`src/rtl/pq_gen.sv`:
```
// Sorted-register priority queue: slot 0 holds the best key. Supports push, pop,
// replace (push+pop) and drop-by-id. Ids come from a free bitmap.
module pq_gen #(
    parameter int DEPTH     = 8,
    parameter int DW        = 8,
    parameter int MAX_FIRST = 0,
    localparam int IDW      = $clog2(DEPTH),
    localparam int CW       = $clog2(DEPTH + 1)
) (
    input  logic           clk_i,
    input  logic           rst_i,
    input  logic           push_i,
    input  logic [DW-1:0]  push_data_i,
    output logic           push_rdy_o,
    output logic [IDW-1:0] push_id_o,
    input  logic           pop_i,
    output logic           pop_rdy_o,
    output logic           pop_vld_o,
    output logic [DW-1:0]  pop_data_o,
    output logic [IDW-1:0] pop_id_o,
    input  logic           drop_i,
    input  logic [IDW-1:0] drop_id_i,
    output logic           drop_rdy_o,
    output logic           drop_hit_o,
    output logic           full_o,
    output logic           empty_o,
    output logic [CW-1:0]  cnt_o,
    output logic           peek_vld_o,
    output logic [DW-1:0]  peek_data_o,
    output logic [IDW-1:0] peek_id_o,
    output logic           overflow_o,
    output logic [DW-1:0]  overflow_data_o,
    output logic [IDW-1:0] overflow_id_o
);

    logic [DW-1:0]    key_q [DEPTH];
    logic [DW-1:0]    key_d [DEPTH];
    logic [IDW-1:0]   id_q  [DEPTH];
    logic [IDW-1:0]   id_d  [DEPTH];
    logic [DW-1:0]    key_m [DEPTH];
    logic [IDW-1:0]   id_m  [DEPTH];
    logic [CW-1:0]    cnt_q, cnt_d, cnt_m, cnt_eff, pos;
    logic [DEPTH-1:0] free_q, free_d;
    logic             pop_vld_q, pop_vld_d;
    logic [DW-1:0]    pop_data_q, pop_data_d;
    logic [IDW-1:0]   pop_id_q, pop_id_d;
    logic             drop_hit_q, drop_hit_d;
    logic             ovf_q, ovf_d;
    logic [DW-1:0]    ovf_data_q, ovf_data_d;
    logic [IDW-1:0]   ovf_id_q, ovf_id_d;

    logic             push_acc, pop_acc, drop_acc, drop_hit, rm_en, ins, evict, reject;
    logic [IDW-1:0]   free_id, drop_idx, rm_idx;

    function automatic logic better(input logic [DW-1:0] a, input logic [DW-1:0] b);
        if (MAX_FIRST != 0) return a > b;
        else return a < b;
    endfunction

    assign full_o          = (cnt_q == CW'(DEPTH));
    assign empty_o         = (cnt_q == '0);
    assign cnt_o           = cnt_q;
    assign peek_vld_o      = ~empty_o;
    assign peek_data_o     = key_q[0];
    assign peek_id_o       = id_q[0];
    assign push_rdy_o      = ~rst_i;
    assign pop_rdy_o       = ~rst_i & ~empty_o;
    assign drop_rdy_o      = ~rst_i & ~push_i & ~pop_i & ~empty_o;
    assign pop_vld_o       = pop_vld_q;
    assign pop_data_o      = pop_data_q;
    assign pop_id_o        = pop_id_q;
    assign drop_hit_o      = drop_hit_q;
    assign overflow_o      = ovf_q;
    assign overflow_data_o = ovf_data_q;
    assign overflow_id_o   = ovf_id_q;

    always_comb begin
        push_acc = push_i & push_rdy_o;
        pop_acc  = pop_i & pop_rdy_o;
        drop_acc = drop_i & drop_rdy_o;

        free_id = '0;
        for (int i = DEPTH - 1; i >= 0; i--)
            if (free_q[i]) free_id = IDW'(i);
        // A full-queue replace reuses the head id that is freed in the same cycle.
        if (full_o) push_id_o = pop_acc ? id_q[0] : id_q[DEPTH-1];
        else        push_id_o = free_id;

        drop_hit = drop_acc & ~free_q[drop_id_i];
        drop_idx = '0;
        for (int i = 0; i < DEPTH; i++)
            if (CW'(i) < cnt_q && id_q[i] == drop_id_i) drop_idx = IDW'(i);

        rm_en  = pop_acc | drop_hit;
        rm_idx = pop_acc ? '0 : drop_idx;
        for (int i = 0; i < DEPTH - 1; i++) begin
            if (rm_en && IDW'(i) >= rm_idx) begin
                key_m[i] = key_q[i+1];
                id_m[i]  = id_q[i+1];
            end else begin
                key_m[i] = key_q[i];
                id_m[i]  = id_q[i];
            end
        end
        key_m[DEPTH-1] = rm_en ? '0 : key_q[DEPTH-1];
        id_m[DEPTH-1]  = rm_en ? '0 : id_q[DEPTH-1];
        cnt_m = rm_en ? cnt_q - CW'(1) : cnt_q;

        ins     = push_acc;
        evict   = 1'b0;
        reject  = 1'b0;
        cnt_eff = cnt_m;
        if (push_acc && cnt_m == CW'(DEPTH)) begin
            if (better(push_data_i, key_m[DEPTH-1])) begin
                evict   = 1'b1;
                cnt_eff = CW'(DEPTH - 1);
            end else begin
                reject = 1'b1;
                ins    = 1'b0;
            end
        end

        // Position after every entry the new key does not beat keeps FIFO order among equals.
        pos = '0;
        for (int i = 0; i < DEPTH; i++)
            if (CW'(i) < cnt_eff && !better(push_data_i, key_m[i])) pos = pos + CW'(1);

        key_d = key_m;
        id_d  = id_m;
        if (ins) begin
            for (int i = DEPTH - 1; i >= 1; i--) begin
                if (CW'(i) > pos) begin
                    key_d[i] = key_m[i-1];
                    id_d[i]  = id_m[i-1];
                end
            end
            for (int i = 0; i < DEPTH; i++) begin
                if (CW'(i) == pos) begin
                    key_d[i] = push_data_i;
                    id_d[i]  = push_id_o;
                end
            end
        end
        cnt_d = ins ? cnt_eff + CW'(1) : cnt_eff;

        free_d = free_q;
        if (pop_acc)  free_d[id_q[0]]    = 1'b1;
        if (drop_hit) free_d[drop_id_i]  = 1'b1;
        if (ins)      free_d[push_id_o]  = 1'b0;

        pop_vld_d  = pop_acc;
        pop_data_d = pop_acc ? key_q[0] : pop_data_q;
        pop_id_d   = pop_acc ? id_q[0]  : pop_id_q;
        drop_hit_d = drop_hit;
        ovf_d      = evict | reject;
        ovf_data_d = evict ? key_m[DEPTH-1] : (reject ? push_data_i : ovf_data_q);
        ovf_id_d   = (evict | reject) ? push_id_o : ovf_id_q;
    end

    always_ff @(posedge clk_i) begin
        if (rst_i) begin
            for (int i = 0; i < DEPTH; i++) begin
                key_q[i] <= '0;
                id_q[i]  <= '0;
            end
            cnt_q      <= '0;
            free_q     <= '1;
            pop_vld_q  <= 1'b0;
            pop_data_q <= '0;
            pop_id_q   <= '0;
            drop_hit_q <= 1'b0;
            ovf_q      <= 1'b0;
            ovf_data_q <= '0;
            ovf_id_q   <= '0;
        end else begin
            key_q      <= key_d;
            id_q       <= id_d;
            cnt_q      <= cnt_d;
            free_q     <= free_d;
            pop_vld_q  <= pop_vld_d;
            pop_data_q <= pop_data_d;
            pop_id_q   <= pop_id_d;
            drop_hit_q <= drop_hit_d;
            ovf_q      <= ovf_d;
            ovf_data_q <= ovf_data_d;
            ovf_id_q   <= ovf_id_d;
        end
    end

endmodule

```
`config.mk`:
```
export PLATFORM = ihp-sg13g2
export DESIGN_NAME = pq_gen
export DESIGN_NICKNAME = d
export VERILOG_FILES = /design/src/rtl/pq_gen.sv
export SDC_FILE = /design/constraint.sdc
export NUM_CORES = 1
export LEC_CHECK = 0
export BUFFER_PORTS_ARGS = -buffer_cell sg13g2_buf_2
export CAP_MARGIN = 20
export CORE_ASPECT_RATIO = 1.4
export CORE_MARGIN = 22
export CORE_UTILIZATION = 57
export CTS_CLUSTER_SIZE = 4
export DETAILED_ROUTE_END_ITERATION = 7
export GPL_TIMING_DRIVEN = 0
export PLACE_DENSITY = 0.8
export SLEW_MARGIN = 5
export SYNTH_ARGS = -nofsm -noshare
export SYNTH_HDL_FRONTEND = slang
export SYNTH_SLANG_ARGS = --single-unit
```
`constraint.sdc`:
```
create_clock -name clk_i -period 13.5 [get_ports clk_i]
set_input_delay 4.05 -clock clk_i [delete_from_list [all_inputs] [get_ports clk_i]]
set_output_delay 4.05 -clock clk_i [all_outputs]
set_load 0.01 [all_outputs]
```
# ---- Word-level counts from Yosys, hierarchy flattened
# Index checks and enable logic that the tools add are counted.
dict set report word_totals {
  ff_bits 125
  in_bits 16
  out_inout_bits 49
  word_cells 246
}
dict set report classes {
  add_sub_neg 9
  magnitude_cmp 43
  eq_ne 16
  mux 97
  bitwise 19
  reduce_logical 37
}
# op n
set ops {}
lappend ops {{two-way mux 8 bit} 28}
lappend ops {{two-way mux 3 bit} 40}
lappend ops {{less-than comparator 8 bit} 8}
lappend ops {{two-way mux 64 bit} 1}
lappend ops {{two-way mux 4 bit} 11}
lappend ops {{adder 4 x 1 -> 4 bit, second input constant} 8}
lappend ops {{less-than comparator 3 x 4 -> 1 bit, first input constant} 8}
lappend ops {{logical AND 1 bit} 26}
lappend ops {{two-way mux 24 bit} 1}
lappend ops {{== test 3 bit} 7}
lappend ops {{== test 3 x 4 -> 1 bit, first input constant} 4}
lappend ops {{> comparator 3 x 4 -> 1 bit, first input constant} 4}
lappend ops {{less-than comparator 2 x 4 -> 1 bit, first input constant} 4}
lappend ops {{OR 8 bit} 2}
lappend ops {{less-than comparator 1 x 4 -> 1 bit, first input constant} 3}
lappend ops {{less-than comparator 3 x 4 -> 1 bit, second input constant} 3}
lappend ops {{two-way mux 1 bit} 12}
lappend ops {{demux 1 bit (select 3 bit)} 3}
lappend ops {{greater-or-equal comparator 3 x 1 -> 1 bit, second input constant} 3}
lappend ops {{greater-or-equal comparator 3 bit, first input constant} 3}
lappend ops {{bitwise AND 1 bit} 8}
lappend ops {{bitwise AND 8 bit} 1}
lappend ops {{== test 2 x 4 -> 1 bit, first input constant} 2}
lappend ops {{== test 4 bit, second input constant} 2}
lappend ops {{other kinds (13)} 29}

# ---- Depth between registers and ports, before layout
# Gate-level depths: netlist of the first run.
dict set report logic_depth {
  word_depth 35
  mapped_depth 32
  ltp_nobuf 19
}

# ---- Worst setup path after synthesis of the first run
# No wires, ideal clock.
dict set report synth_timing {
  kind {input port to output port}
  startpoint {input port rst_i}
  endpoint {output port push_id_o[0]}
  arrival_time_ns 5.208
  required_ns 9.450
  path_slack_ns 4.242
  path_stages 13
  path_buffers 7
  cell_sequence {buf_2 -> nor2_1 -> buf_4 -> nand2_1 -> buf_4 -> inv_2 -> buf_8 -> buf_2 -> and2_1 -> buf_1 -> a21o_1 -> a21o_1 -> buf_1}
}
dict set report synth_via {
  elab_chain_len 5
}
# item line
set synth_rtl {}
lappend synth_rtl {{start: declaration} 11} ;# input logic rst_i,
lappend synth_rtl {{NOT 1 bit} 67} ;# assign pop_rdy_o = ~rst_i & ~empty_o;
lappend synth_rtl {{bitwise AND 1 bit} 67}
lappend synth_rtl {{named net pop_rdy_o} 17} ;# output logic pop_rdy_o,
lappend synth_rtl {{bitwise AND 1 bit} 79} ;# pop_acc = pop_i & pop_rdy_o;
lappend synth_rtl {{two-way mux 3 bit (2 in series)} 86} ;# if (full_o) push_id_o = pop_acc ? id_q[0] : id_q[DEPTH-1];
lappend synth_rtl {{end: declaration} 15} ;# output logic [IDW-1:0] push_id_o,
# The timed path passes the listed nets, and every way through them passes these cells.

# ---- Final worst setup path of the first run
dict set report layout_timing {
  startpoint {input port rst_i}
  endpoint {output port push_id_o[1]}
}
dict set report layout_via {
  elab_chain_len 5
}
# item line
set layout_rtl {}
lappend layout_rtl {{NOT 1 bit} 67}
lappend layout_rtl {{bitwise AND 1 bit} 67}
lappend layout_rtl {{bitwise AND 1 bit} 79}
lappend layout_rtl {{two-way mux 3 bit (2 in series)} 86}
# No other way between the ends.

==> report_table.html, run 1 <==
<table>
<tr><th>Metric</th><th>Value</th></tr>
<tr><th colspan="2">Outcome</th></tr>
<tr><td>Status</td><td>finished with violations</td></tr>
<tr><td>Violated checks</td><td>max-fanout violations</td></tr>
<tr><th colspan="2">Floorplan</th></tr>
<tr><td>Initial standard-cell utilization of the core</td><td>a little under 60%</td></tr>
<tr><td>Area of the die</td><td>58200 um2</td></tr>
<tr><td>Core area</td><td>between 30000 and 40000 um2</td></tr>
<tr><td>Die Wd</td><td>about 210 um</td></tr>
<tr><td>Die Height</td><td>277 um</td></tr>
<tr><td>Number of standard-cell rows in the floorplan</td><td>61</td></tr>
<tr><td>Number of tap instances</td><td>0</td></tr>
<tr><td>I/O pin count</td><td>65</td></tr>
<tr><th colspan="2">Synthesis</th></tr>
<tr><td>Gate count of the mapped netlist</td><td>1662</td></tr>
<tr><td>Post-synthesis cell type count</td><td>41</td></tr>
<tr><td>Area share of the largest cell type after synthesis</td><td>between 20 and 30%</td></tr>
<tr><td>Yosys warning total</td><td>1</td></tr>
<tr><td>Top cells by area, synth</td><td>sg13g2_dfrbpq_1 28%, sg13g2_mux2_1 8.1%, sg13g2_o21ai_1 7.1%</td></tr>
<tr><td>FF+latch count, synth</td><td>125</td></tr>
<tr><td>Most common cell in the netlist</td><td>sg13g2_o21ai_1</td></tr>
<tr><td>Sequential-to-total area share from yosys stat</td><td>27.7%</td></tr>
<tr><td>Flip-flop cell with the highest count after synthesis</td><td>sg13g2_dfrbpq_1</td></tr>
<tr><td>Cell types with the highest counts after synthesis</td><td>173 x sg13g2_o21ai_1, 142 x sg13g2_nor2_1, 127 x sg13g2_nand2_1, 125 x sg13g2_dfrbpq_1, 118 x sg13g2_buf_1</td></tr>
<tr><td>Netlist area before placement</td><td>approximately 22000 um2</td></tr>
<tr><td>Top cell type by total area after synthesis</td><td>sg13g2_dfrbpq_1</td></tr>
<tr><td>Avg Synthesized Cell Area</td><td>13.3 um2</td></tr>
<tr><th colspan="2">Power and ir drop</th></tr>
<tr><td>Static Leakage</td><td>around 900 nW</td></tr>
<tr><td>Internal power of the cells</td><td>1.35 mW</td></tr>
<tr><td>IR drop worst, VDD</td><td>around 1.8 mV</td></tr>
<tr><td>Combinational share of power</td><td>46.5%</td></tr>
<tr><td>Switching power</td><td>~0.75 mW</td></tr>
<tr><td>Switching part of the total</td><td>35.7%</td></tr>
<tr><td>Sequential fraction of design power</td><td>approximately 30%</td></tr>
<tr><td>Power density over cell area</td><td>81.3 nW/um2</td></tr>
<tr><td>Clock network fraction of total power</td><td>around a quarter</td></tr>
<tr><th colspan="2">Placed design</th></tr>
<tr><td>Port buffer count</td><td>52</td></tr>
<tr><td>RePlAce Congestion</td><td>~0.6</td></tr>
<tr><td>HPWL after detailed placement</td><td>58500 um</td></tr>
<tr><td>Number of placed instances, taps included</td><td>1960</td></tr>
<tr><th colspan="2">Global route</th></tr>
<tr><td>Antenna violations before repair</td><td>0</td></tr>
<tr><td>Wire length of the first global-routing pass</td><td>104000 um</td></tr>
<tr><td>Via count of the first global-routing pass</td><td>between 10000 and 15000</td></tr>
<tr><td>Largest net degree at the start of global routing</td><td>17</td></tr>
<tr><td>Residual overflow from global routing</td><td>0</td></tr>
<tr><td>GRT Total Usage</td><td>roughly 16%</td></tr>
<tr><th colspan="2">Routing</th></tr>
<tr><td>Drt drc</td><td>0</td></tr>
<tr><td>Detailed Route WL</td><td>72100 um</td></tr>
<tr><td>Number of nets still failing antenna checks after routing</td><td>0</td></tr>
<tr><td>Detail-routed via count per cell</td><td>7.31</td></tr>
<tr><td>Number of detailed-route iterations in the first pass</td><td>6</td></tr>
<tr><td>Number of vias after detailed routing</td><td>14800</td></tr>
<tr><td>Metal4 wire length</td><td>13900 um</td></tr>
<tr><td>Metal2 WL</td><td>30300 um</td></tr>
<tr><td>Metal3 WL post-DR</td><td>between 20000 and 30000 um</td></tr>
<tr><td>DR iter-0 viols</td><td>~1800</td></tr>
<tr><td>Routed length per placed instance</td><td>35.8 um</td></tr>
<tr><th colspan="2">STA</th></tr>
<tr><td>Transition time at the pin with the least slew margin</td><td>approximately 0.64 ns</td></tr>
<tr><td>Final min period</td><td>10.80 ns</td></tr>
<tr><td>Number of pins with negative max-slew slack in the final report</td><td>0</td></tr>
<tr><td>Final hold viol count</td><td>0</td></tr>
<tr><td>Setup TNS</td><td>0 ns</td></tr>
<tr><td>Max frequency</td><td>92.6 MHz</td></tr>
<tr><td>Relative slew slack</td><td>about 74%</td></tr>
<tr><td>Final setup viols</td><td>0</td></tr>
<tr><td>RSZ-0062 raised after global routing</td><td>false</td></tr>
<tr><td>Period utilization</td><td>between 70% and 80%</td></tr>
<tr><td>Max-fanout violation count</td><td>1</td></tr>
<tr><td>Worst-case clock skew</td><td>0.00732 ns</td></tr>
<tr><th colspan="2">Clocking</th></tr>
<tr><td>Number of H-tree branching levels</td><td>5</td></tr>
<tr><td>CTS sink count</td><td>125</td></tr>
<tr><td>Maximum buffer depth of the clock tree</td><td>3</td></tr>
<tr><td>Source-to-sink clock delay at the later pin of the worst-skew pair</td><td>0.38 ns</td></tr>
<tr><td>Post-CTS Hold Fix Bufs</td><td>0</td></tr>
<tr><td>Postcts setup bufs</td><td>0</td></tr>
<tr><td>Root Buffer Master</td><td>sg13g2_buf_8</td></tr>
<tr><td>Number of buffers created by CTS</td><td>49</td></tr>
<tr><td>Number of gates resized after cts</td><td>0</td></tr>
<tr><td>Post-CTS clock slew at the launch and capture registers of the worst setup and hold paths</td><td>0.02 ns</td></tr>
<tr><td>Clock tree from TritonCTS</td><td>done</td></tr>
<tr><th colspan="2">Final layout</th></tr>
<tr><td>Area growth syn-to-layout</td><td>17.2%</td></tr>
<tr><td>Total number of nets in the final design</td><td>2027</td></tr>
<tr><td>Number of standard cells in the layout, taps in and fillers out</td><td>2017</td></tr>
<tr><td>Share of layout cells above drive strength 1</td><td>about an eighth</td></tr>
<tr><td>Fill cells</td><td>between 2000 and 2500</td></tr>
<tr><th colspan="2">Critical path</th></tr>
<tr><td>Required time worst endpoint</td><td>9.45 ns</td></tr>
<tr><td>Longest individual stage delay on the worst path</td><td>0.25 ns</td></tr>
<tr><td>Largest fanout on the critical path</td><td>8</td></tr>
<tr><td>Top cell by count, worst path</td><td>sg13g2_buf_1</td></tr>
<tr><td>Class of the most critical setup path</td><td>in -&gt; out</td></tr>
<tr><td>Slowest-stage cell, CP</td><td>sg13g2_buf_1</td></tr>
<tr><td>Type of origin of the critical path</td><td>input port</td></tr>
<tr><td>Type of element capturing the critical path</td><td>primary output</td></tr>
<tr><td>Cell breakdown of the critical path</td><td>buf_2 -&gt; nor2_1 -&gt; buf_4 -&gt; buf_1 -&gt; nand2_1 -&gt; buf_4 -&gt; inv_2 -&gt; buf_8 -&gt; buf_1 -&gt; buf_2 -&gt; buf_1 -&gt; nand2_1 -&gt; o21ai_1 -&gt; a21oi_1 -&gt; buf_1 -&gt; buf_1 -&gt; inv_1 -&gt; buf_2</td></tr>
<tr><td>Path length in cells of the critical path</td><td>18</td></tr>
<tr><td>Path depth of the worst reg2reg path</td><td>35</td></tr>
<tr><td>Category of cells accounting for the largest share of critical-path delay</td><td>buffers and inverters</td></tr>
<tr><td>Worst endpoint data arrival time</td><td>6.75 ns</td></tr>
<tr><td>Bufs and invs on worst path</td><td>13</td></tr>
<tr><th colspan="2">Worst hold path</th></tr>
<tr><td>Number of cells traversed by the worst hold path</td><td>2</td></tr>
<tr><td>Worst hold path type</td><td>reg -&gt; reg</td></tr>
<tr><th colspan="2">Flow run</th></tr>
<tr><td>Max-capacitance violation count</td><td>0</td></tr>
</table>
## sequential cells by signal, summed over array words and instances (netlist names), 4 cells and up
signal / flops
cnt_o: 4
id_q: 21
key_q: 56
overflow_data_o: 8
pop_data_o: 8
peek_data_o: 8
free_q: 8
## cells in the final DEF (no fill, tap or decap), types with 25 or more instances in the layout
cell type	synthesis	routed
sg13g2_a21o_1	27	27
sg13g2_a21oi_1	117	117
sg13g2_a221oi_1	81	81
sg13g2_a22oi_1	36	36
sg13g2_and2_1	51	51
sg13g2_buf_1	118	240
sg13g2_buf_2	32	84
sg13g2_buf_4	60	60
sg13g2_buf_8	25	58
sg13g2_dfrbpq_1	125	125
sg13g2_inv_1	65	68
sg13g2_mux2_1	99	99
sg13g2_nand2_1	127	127
sg13g2_nand3_1	86	86
sg13g2_nand4_1	25	25
sg13g2_nor2_1	142	142
sg13g2_nor2b_1	27	27
sg13g2_nor3_1	52	52
sg13g2_nor4_1	28	28
sg13g2_o21ai_1	173	173
sg13g2_tiehi	1	125
## power by group through the flow
| stage | combinational (mW) | sequential [mW] | clock, mW |
|---|---|---|---|
| floorplan | 0.666 | 0.610 | 0 |
| global placement | 0.869 | 0.620 | 0 |
| detailed placement | 0.943 | 0.622 | 0 |
| CTS | 0.950 | 0.618 | 0.502 |
| global route | 1.03 | 0.623 | 0.520 |
| finish | 0.979 | 0.619 | 0.507 |
## worst reg2reg max path: cells and delay by family (launching register included)
kind,cells,stage delay [ns]
buffers and inverters,17,2.56
AND/OR/NAND/NOR,11,1.62
AO/OA/AOI/OAI,7,1.28
flip-flops,1,0.17
## path summary, 6_finish.rpt
check | from | end | slack (ns)
worst min-delay path | pop_data_o[7]$_SDFFE_PP0P_ | pop_data_o[7]$_SDFFE_PP0P_ | 0.29
worst max register to register | cnt_o[2]$_SDFF_PP0_ | key_q[14]$_SDFF_PP0_ | 7.73
worst min register to register | pop_data_o[7]$_SDFFE_PP0P_ | pop_data_o[7]$_SDFFE_PP0P_ | 0.29
worst max-delay path | rst_i | push_id_o[1] | 2.70
## cells by family after synthesis
group | count (synthesis) | synth area share, %
compound gates | 437 | 20.8
xor+xnor | 26 | 1.71
buf+inv | 306 | 13.7
flops | 125 | 27.7
mux | 100 | 8.23
other cells | 1 | 0.0329
simple gates | 667 | 27.8
## cell type report
cell class | instances | area, um2 | area share (%)
Antenna cell | 5 | 27.2 | 0.105
Buffer | 237 | 2640 | 10.2
Clock buffer | 49 | 1500 | 5.81
Clock inverter | 3 | 16.3 | 0.0631
Inverter | 69 | 394 | 1.52
Multi-Input combinational cell | 1230 | 12900 | 49.9
Sequential cell | 125 | 6120 | 23.7
Tie cell | 125 | 907 | 3.51
Timing Repair Buffer | 174 | 1360 | 5.24
## through the flow
step	hold slack [ns]	setup slack [ns]	instance area, um2	utilization [%]	total power, mW
2_1_floorplan	0.280	4.24	23000	-	1.28
3_3_place_gp	0.276	3.62	23400	61.2	1.49
3_5_place_dp	0.282	2.78	24300	63.5	1.56
4_1_cts	0.288	2.76	25900	67.5	2.07
5_1_grt	0.304	2.55	25900	67.5	2.18
6_report	0.286	2.70	25900	67.6	2.10
## routing by layer
| layer | share of wire (%) | track usage, % | vias to the layer above |
|---|---|---|---|
| Metal1 | - | - | 6547 |
| Metal2 | 42 | 40.4 | 6670 |
| Metal4 | 19 | 5.45 | 121 |
| Metal3 | 38 | 21.6 | 1416 |
| Metal5 | 1.1 | 0.203 | - |
No activity file was read; power rests on OpenSTA's default activity.
==> run 2: changes to the inputs <==
--- a/config.mk
+++ b/config.mk
@@ -5,6 +5,7 @@
 export SDC_FILE = /design/constraint.sdc
 export NUM_CORES = 1
 export LEC_CHECK = 0
+export ABC_AREA = 1
 export BUFFER_PORTS_ARGS = -buffer_cell sg13g2_buf_2
 export CAP_MARGIN = 20
 export CORE_ASPECT_RATIO = 1.4
@@ -13,7 +14,7 @@
 export CTS_CLUSTER_SIZE = 4
 export DETAILED_ROUTE_END_ITERATION = 7
 export GPL_TIMING_DRIVEN = 0
-export PLACE_DENSITY = 0.8
+export PLACE_DENSITY = 0.85
 export SLEW_MARGIN = 5
 export SYNTH_ARGS = -nofsm -noshare
 export SYNTH_HDL_FRONTEND = slang
==> constraint.sdc (replaced) <==
create_clock -name clk_i -period 9.05 [get_ports clk_i]
set_input_delay 2.715 -clock clk_i [delete_from_list [all_inputs] [get_ports clk_i]]
set_output_delay 2.715 -clock clk_i [all_outputs]
set_load 0.01 [all_outputs]
==> run 2 against run 1 <==
  * Critical path depth up 25
  * Wire length down 25%
  * Combinational power down 21%
  * The flow still finishes with violations (max-fanout violations)
  * Non-clock buffer count down 132
  * Via count down 16%
  * Global-route usage down 1.8 points
  * Synthesized area down 17%
==> report_table.html, run 2 <==
<table>
<tr><th>Metric</th><th>Value</th></tr>
<tr><th colspan="2">Routing</th></tr>
<tr><td>Metal2 WL</td><td>23800 um</td></tr>
<tr><td>Routed length per placed instance</td><td>28.8 um</td></tr>
<tr><td>Metal4 wire length</td><td>approximately 9900 um</td></tr>
<tr><td>Detail-routed via count per cell</td><td>6.61</td></tr>
<tr><td>Number of nets still failing antenna checks after routing</td><td>0</td></tr>
<tr><td>Number of vias after detailed routing</td><td>12400</td></tr>
<tr><td>Number of detailed-route iterations in the first pass</td><td>5</td></tr>
<tr><td>Detailed Route WL</td><td>approximately 54000 um</td></tr>
<tr><td>DR iter-0 viols</td><td>1290</td></tr>
<tr><td>Metal3 WL post-DR</td><td>approximately 20000 um</td></tr>
<tr><td>Drt drc</td><td>0</td></tr>
<tr><th colspan="2">Critical path</th></tr>
<tr><td>Worst setup endpoint</td><td>key_q[6]$_SDFF_PP0_</td></tr>
<tr><td>Top cell by count, worst path</td><td>sg13g2_buf_1</td></tr>
<tr><td>R2r endpoint</td><td>key_q[6]$_SDFF_PP0_</td></tr>
<tr><td>Path depth of the worst reg2reg path</td><td>43</td></tr>
<tr><td>Required time worst endpoint</td><td>around 9.3 ns</td></tr>
<tr><td>Startpoint of the worst setup timing path</td><td>rst_i</td></tr>
<tr><td>Type of origin of the critical path</td><td>input port</td></tr>
<tr><td>Slowest-stage cell, CP</td><td>sg13g2_buf_1</td></tr>
<tr><td>Largest fanout on the critical path</td><td>8</td></tr>
<tr><td>Reg-to-reg slack, setup</td><td>3.72 ns</td></tr>
<tr><td>Launch instance of the worst register-to-register path</td><td>cnt_o[3]$_SDFF_PP0_</td></tr>
<tr><td>Worst endpoint data arrival time</td><td>7.95 ns</td></tr>
<tr><td>Longest individual stage delay on the worst path</td><td>0.25 ns</td></tr>
<tr><td>Type of element capturing the critical path</td><td>flop</td></tr>
<tr><td>Class of the most critical setup path</td><td>in -&gt; reg</td></tr>
<tr><th colspan="2">Final layout</th></tr>
<tr><td>Most common library cell in the layout ignoring fill and taps</td><td>sg13g2_nand2_1</td></tr>
<tr><td>Top Registers</td><td>key_q: 56 flops, id_q: 21 flops</td></tr>
<tr><td>Share of layout cells above drive strength 1</td><td>11.6%</td></tr>
<tr><td>Fill cells</td><td>1668</td></tr>
<tr><td>Core utilization of the finished layout</td><td>70.0%</td></tr>
<tr><td>Total number of nets in the final design</td><td>roughly 1900</td></tr>
<tr><td>Area growth syn-to-layout</td><td>19.9%</td></tr>
<tr><td>Largest Register</td><td>key_q</td></tr>
<tr><td>Number of diodes</td><td>0</td></tr>
<tr><td>Flip-flop count of the largest register after layout</td><td>56</td></tr>
<tr><td>Commonest cells after routing, fill and taps aside</td><td>319 x sg13g2_nand2_1, 213 x sg13g2_o21ai_1, 203 x sg13g2_a21oi_1</td></tr>
<tr><th colspan="2">STA</th></tr>
<tr><td>Final setup viols</td><td>0</td></tr>
<tr><td>Number of pins with negative max-slew slack in the final report</td><td>0</td></tr>
<tr><td>Transition time at the pin with the least slew margin</td><td>0.527 ns</td></tr>
<tr><td>Final min period</td><td>7.71 ns</td></tr>
<tr><td>Period utilization</td><td>a little under nine tenths</td></tr>
<tr><td>RSZ-0062 raised after global routing</td><td>false</td></tr>
<tr><td>Worst setup slack after layout</td><td>1.34 ns</td></tr>
<tr><td>Minimum hold slack</td><td>0.299 ns</td></tr>
<tr><td>Max-fanout violation count</td><td>1</td></tr>
<tr><td>Max frequency</td><td>130 MHz</td></tr>
<tr><td>Setup TNS</td><td>0 ns</td></tr>
<tr><td>Worst-case clock skew</td><td>0.00665 ns</td></tr>
<tr><td>Final hold viol count</td><td>0</td></tr>
<tr><td>Relative slew slack</td><td>79.0%</td></tr>
<tr><th colspan="2">Clocking</th></tr>
<tr><td>Number of H-tree branching levels</td><td>5</td></tr>
<tr><td>CTS sink count</td><td>125</td></tr>
<tr><td>Post-CTS clock slew at the launch and capture registers of the worst setup and hold paths</td><td>0.03 ns</td></tr>
<tr><td>Root Buffer Master</td><td>sg13g2_buf_8</td></tr>
<tr><td>Maximum buffer depth of the clock tree</td><td>3</td></tr>
<tr><td>Post-CTS Hold Fix Bufs</td><td>0</td></tr>
<tr><td>Number of buffers created by CTS</td><td>between 40 and 50</td></tr>
<tr><td>Source-to-sink clock delay at the later pin of the worst-skew pair</td><td>0.37 ns</td></tr>
<tr><td>Postcts setup bufs</td><td>0</td></tr>
<tr><td>Clock tree from TritonCTS</td><td>done</td></tr>
<tr><td>Number of gates resized after cts</td><td>0</td></tr>
<tr><th colspan="2">Floorplan</th></tr>
<tr><td>Die Height</td><td>256 um</td></tr>
<tr><td>Number of standard-cell rows in the floorplan</td><td>55</td></tr>
<tr><td>Initial standard-cell utilization of the core</td><td>58.3%</td></tr>
<tr><td>Die Wd</td><td>196 um</td></tr>
<tr><td>Area of the die</td><td>around 50000 um2</td></tr>
<tr><td>I/O pin count</td><td>65</td></tr>
<tr><td>Number of tap instances</td><td>0</td></tr>
<tr><td>Core area</td><td>31400 um2</td></tr>
<tr><th colspan="2">Synthesis</th></tr>
<tr><td>Gate count of the mapped netlist</td><td>about 1500</td></tr>
<tr><td>Area share of the largest cell type after synthesis</td><td>33.4%</td></tr>
<tr><td>Top cells by area, synth</td><td>sg13g2_dfrbpq_1 33%, sg13g2_nand2_1 13%, sg13g2_o21ai_1 11%</td></tr>
<tr><td>Flip-flop cell with the highest count after synthesis</td><td>sg13g2_dfrbpq_1</td></tr>
<tr><td>FF+latch count, synth</td><td>about 130</td></tr>
<tr><td>Sequential-to-total area share from yosys stat</td><td>between 30% and 40%</td></tr>
<tr><td>Post-synthesis cell type count</td><td>32</td></tr>
<tr><td>Netlist area before placement</td><td>around 18000 um2</td></tr>
<tr><td>Most common cell in the netlist</td><td>sg13g2_nand2_1</td></tr>
<tr><td>Top cell type by total area after synthesis</td><td>sg13g2_dfrbpq_1</td></tr>
<tr><td>Avg Synthesized Cell Area</td><td>11.9 um2</td></tr>
<tr><td>Cell types with the highest counts after synthesis</td><td>319 x sg13g2_nand2_1, 213 x sg13g2_o21ai_1, 203 x sg13g2_a21oi_1, 156 x sg13g2_inv_1, 125 x sg13g2_dfrbpq_1</td></tr>
<tr><td>Yosys warning total</td><td>1</td></tr>
<tr><th colspan="2">Worst hold path</th></tr>
<tr><td>Worst hold path type</td><td>reg -&gt; reg</td></tr>
<tr><td>Number of cells traversed by the worst hold path</td><td>2</td></tr>
<tr><th colspan="2">Global route</th></tr>
<tr><td>GRT Total Usage</td><td>14.4%</td></tr>
<tr><td>Wire length of the first global-routing pass</td><td>roughly 81000 um</td></tr>
<tr><td>Largest net degree at the start of global routing</td><td>17</td></tr>
<tr><td>Via count of the first global-routing pass</td><td>11300</td></tr>
<tr><td>Antenna violations before repair</td><td>0</td></tr>
<tr><td>Residual overflow from global routing</td><td>0</td></tr>
<tr><th colspan="2">Outcome</th></tr>
<tr><td>Status</td><td>finished with violations</td></tr>
<tr><td>Violated checks</td><td>max-fanout violations</td></tr>
<tr><th colspan="2">Placed design</th></tr>
<tr><td>HPWL after detailed placement</td><td>approximately 44000 um</td></tr>
<tr><td>Port buffer count</td><td>54</td></tr>
<tr><td>RePlAce Congestion</td><td>0.562</td></tr>
<tr><td>Worst setup timing slack at the placement stage</td><td>~1.1 ns</td></tr>
<tr><th colspan="2">Power and ir drop</th></tr>
<tr><td>Power density over cell area</td><td>109 nW/um2</td></tr>
<tr><td>Static Leakage</td><td>707 nW</td></tr>
<tr><td>Power after layout</td><td>2.39 mW</td></tr>
<tr><td>IR drop worst, VDD</td><td>2.75 mV</td></tr>
<tr><th colspan="2">Flow run</th></tr>
<tr><td>Max-capacitance violation count</td><td>0</td></tr>
</table>
## run 2: cell count changes after synthesis, sizes merged, moves of 40 or more
| cell | before | now |
|---|---|---|
| nand2 | 131 | 339 |
| buf | 235 | 122 |
| inv | 69 | 167 |
| mux2 | 100 | 2 |
| a21oi | 120 | 208 |
| a221oi | 81 | 0 |
| and2 | 51 | 3 |
| nor3 | 66 | 19 |
| nor2 | 145 | 100 |
| o21ai | 173 | 213 |
## run 2: worst min-delay path by stage
| stage | slack, ns | from | end |
|---|---|---|---|
| floorplan | 0.29 | peek_data_o[5]$_SDFF_PP0_ | pop_data_o[5]$_SDFFE_PP0P_ |
| global placement | 0.28 | pop_data_o[1]$_SDFFE_PP0P_ | pop_data_o[1]$_SDFFE_PP0P_ |
| detailed placement | 0.29 | pop_data_o[6]$_SDFFE_PP0P_ | pop_data_o[6]$_SDFFE_PP0P_ |
| CTS | 0.30 | pop_data_o[5]$_SDFFE_PP0P_ | pop_data_o[5]$_SDFFE_PP0P_ |
| global route | 0.30 | pop_data_o[5]$_SDFFE_PP0P_ | pop_data_o[5]$_SDFFE_PP0P_ |
| finish | 0.30 | pop_data_o[5]$_SDFFE_PP0P_ | pop_data_o[5]$_SDFFE_PP0P_ |
## run 2: cell families after synthesis
family                 after synthesis  share of synthesized area [%]
AND/OR/NAND/NOR                    620                           27.3
buffers and inverters              289                           12.1
other                                1                         0.0396
multiplexers                         2                          0.198
AO/OA/AOI/OAI                      484                           25.0
flip-flops                         125                           33.4
XOR/XNOR                            25                           1.98
## run 2: metal layers
layer / GRT usage [%] / part of all wire [%]
Metal5: 0 / 0.27
Metal4: 4.89 / 18
Metal3: 18.8 / 38
Metal2: 36.6 / 44
## run 2: per-stage QoR
step / instance area [um2] / std cells
2_1_floorplan: 19200 / 1670
3_3_place_gp: 19700 / 1724
3_5_place_dp: 20500 / 1827
4_1_cts: 22000 / 1879
5_1_grt: 22000 / 1879
6_report: 22000 / 1879
## run 2: area by class of cell
| class | instances | area, um2 | area share, % |
|---|---|---|---|
| tie | 125 | 907 | 4.12 |
| timing repair buffer | 157 | 1240 | 5.63 |
| sequential | 125 | 6120 | 27.8 |
| multi-input combinational | 1131 | 10000 | 45.5 |
| clock inverter | 3 | 16.3 | 0.0742 |
| buffer | 122 | 1280 | 5.82 |
| clock buffer | 49 | 1500 | 6.84 |
| inverter | 167 | 929 | 4.22 |
## run 2: critical path: cells and delay by family
family	cells	cell delay [ns]
AOI/OAI and AO/OA	6	0.72
xor gates and xnor gates	1	0.17
buffers and inverters	18	2.42
and+or+nand+nor	18	1.89
## run 2: power breakdown
group	total [mW]	switching [mW]	internal, mW
combinational	0.770	0.506	0.264
sequential	0.870	0.0308	0.839
clock	0.748	0.223	0.524
total	2.39	0.760	1.63
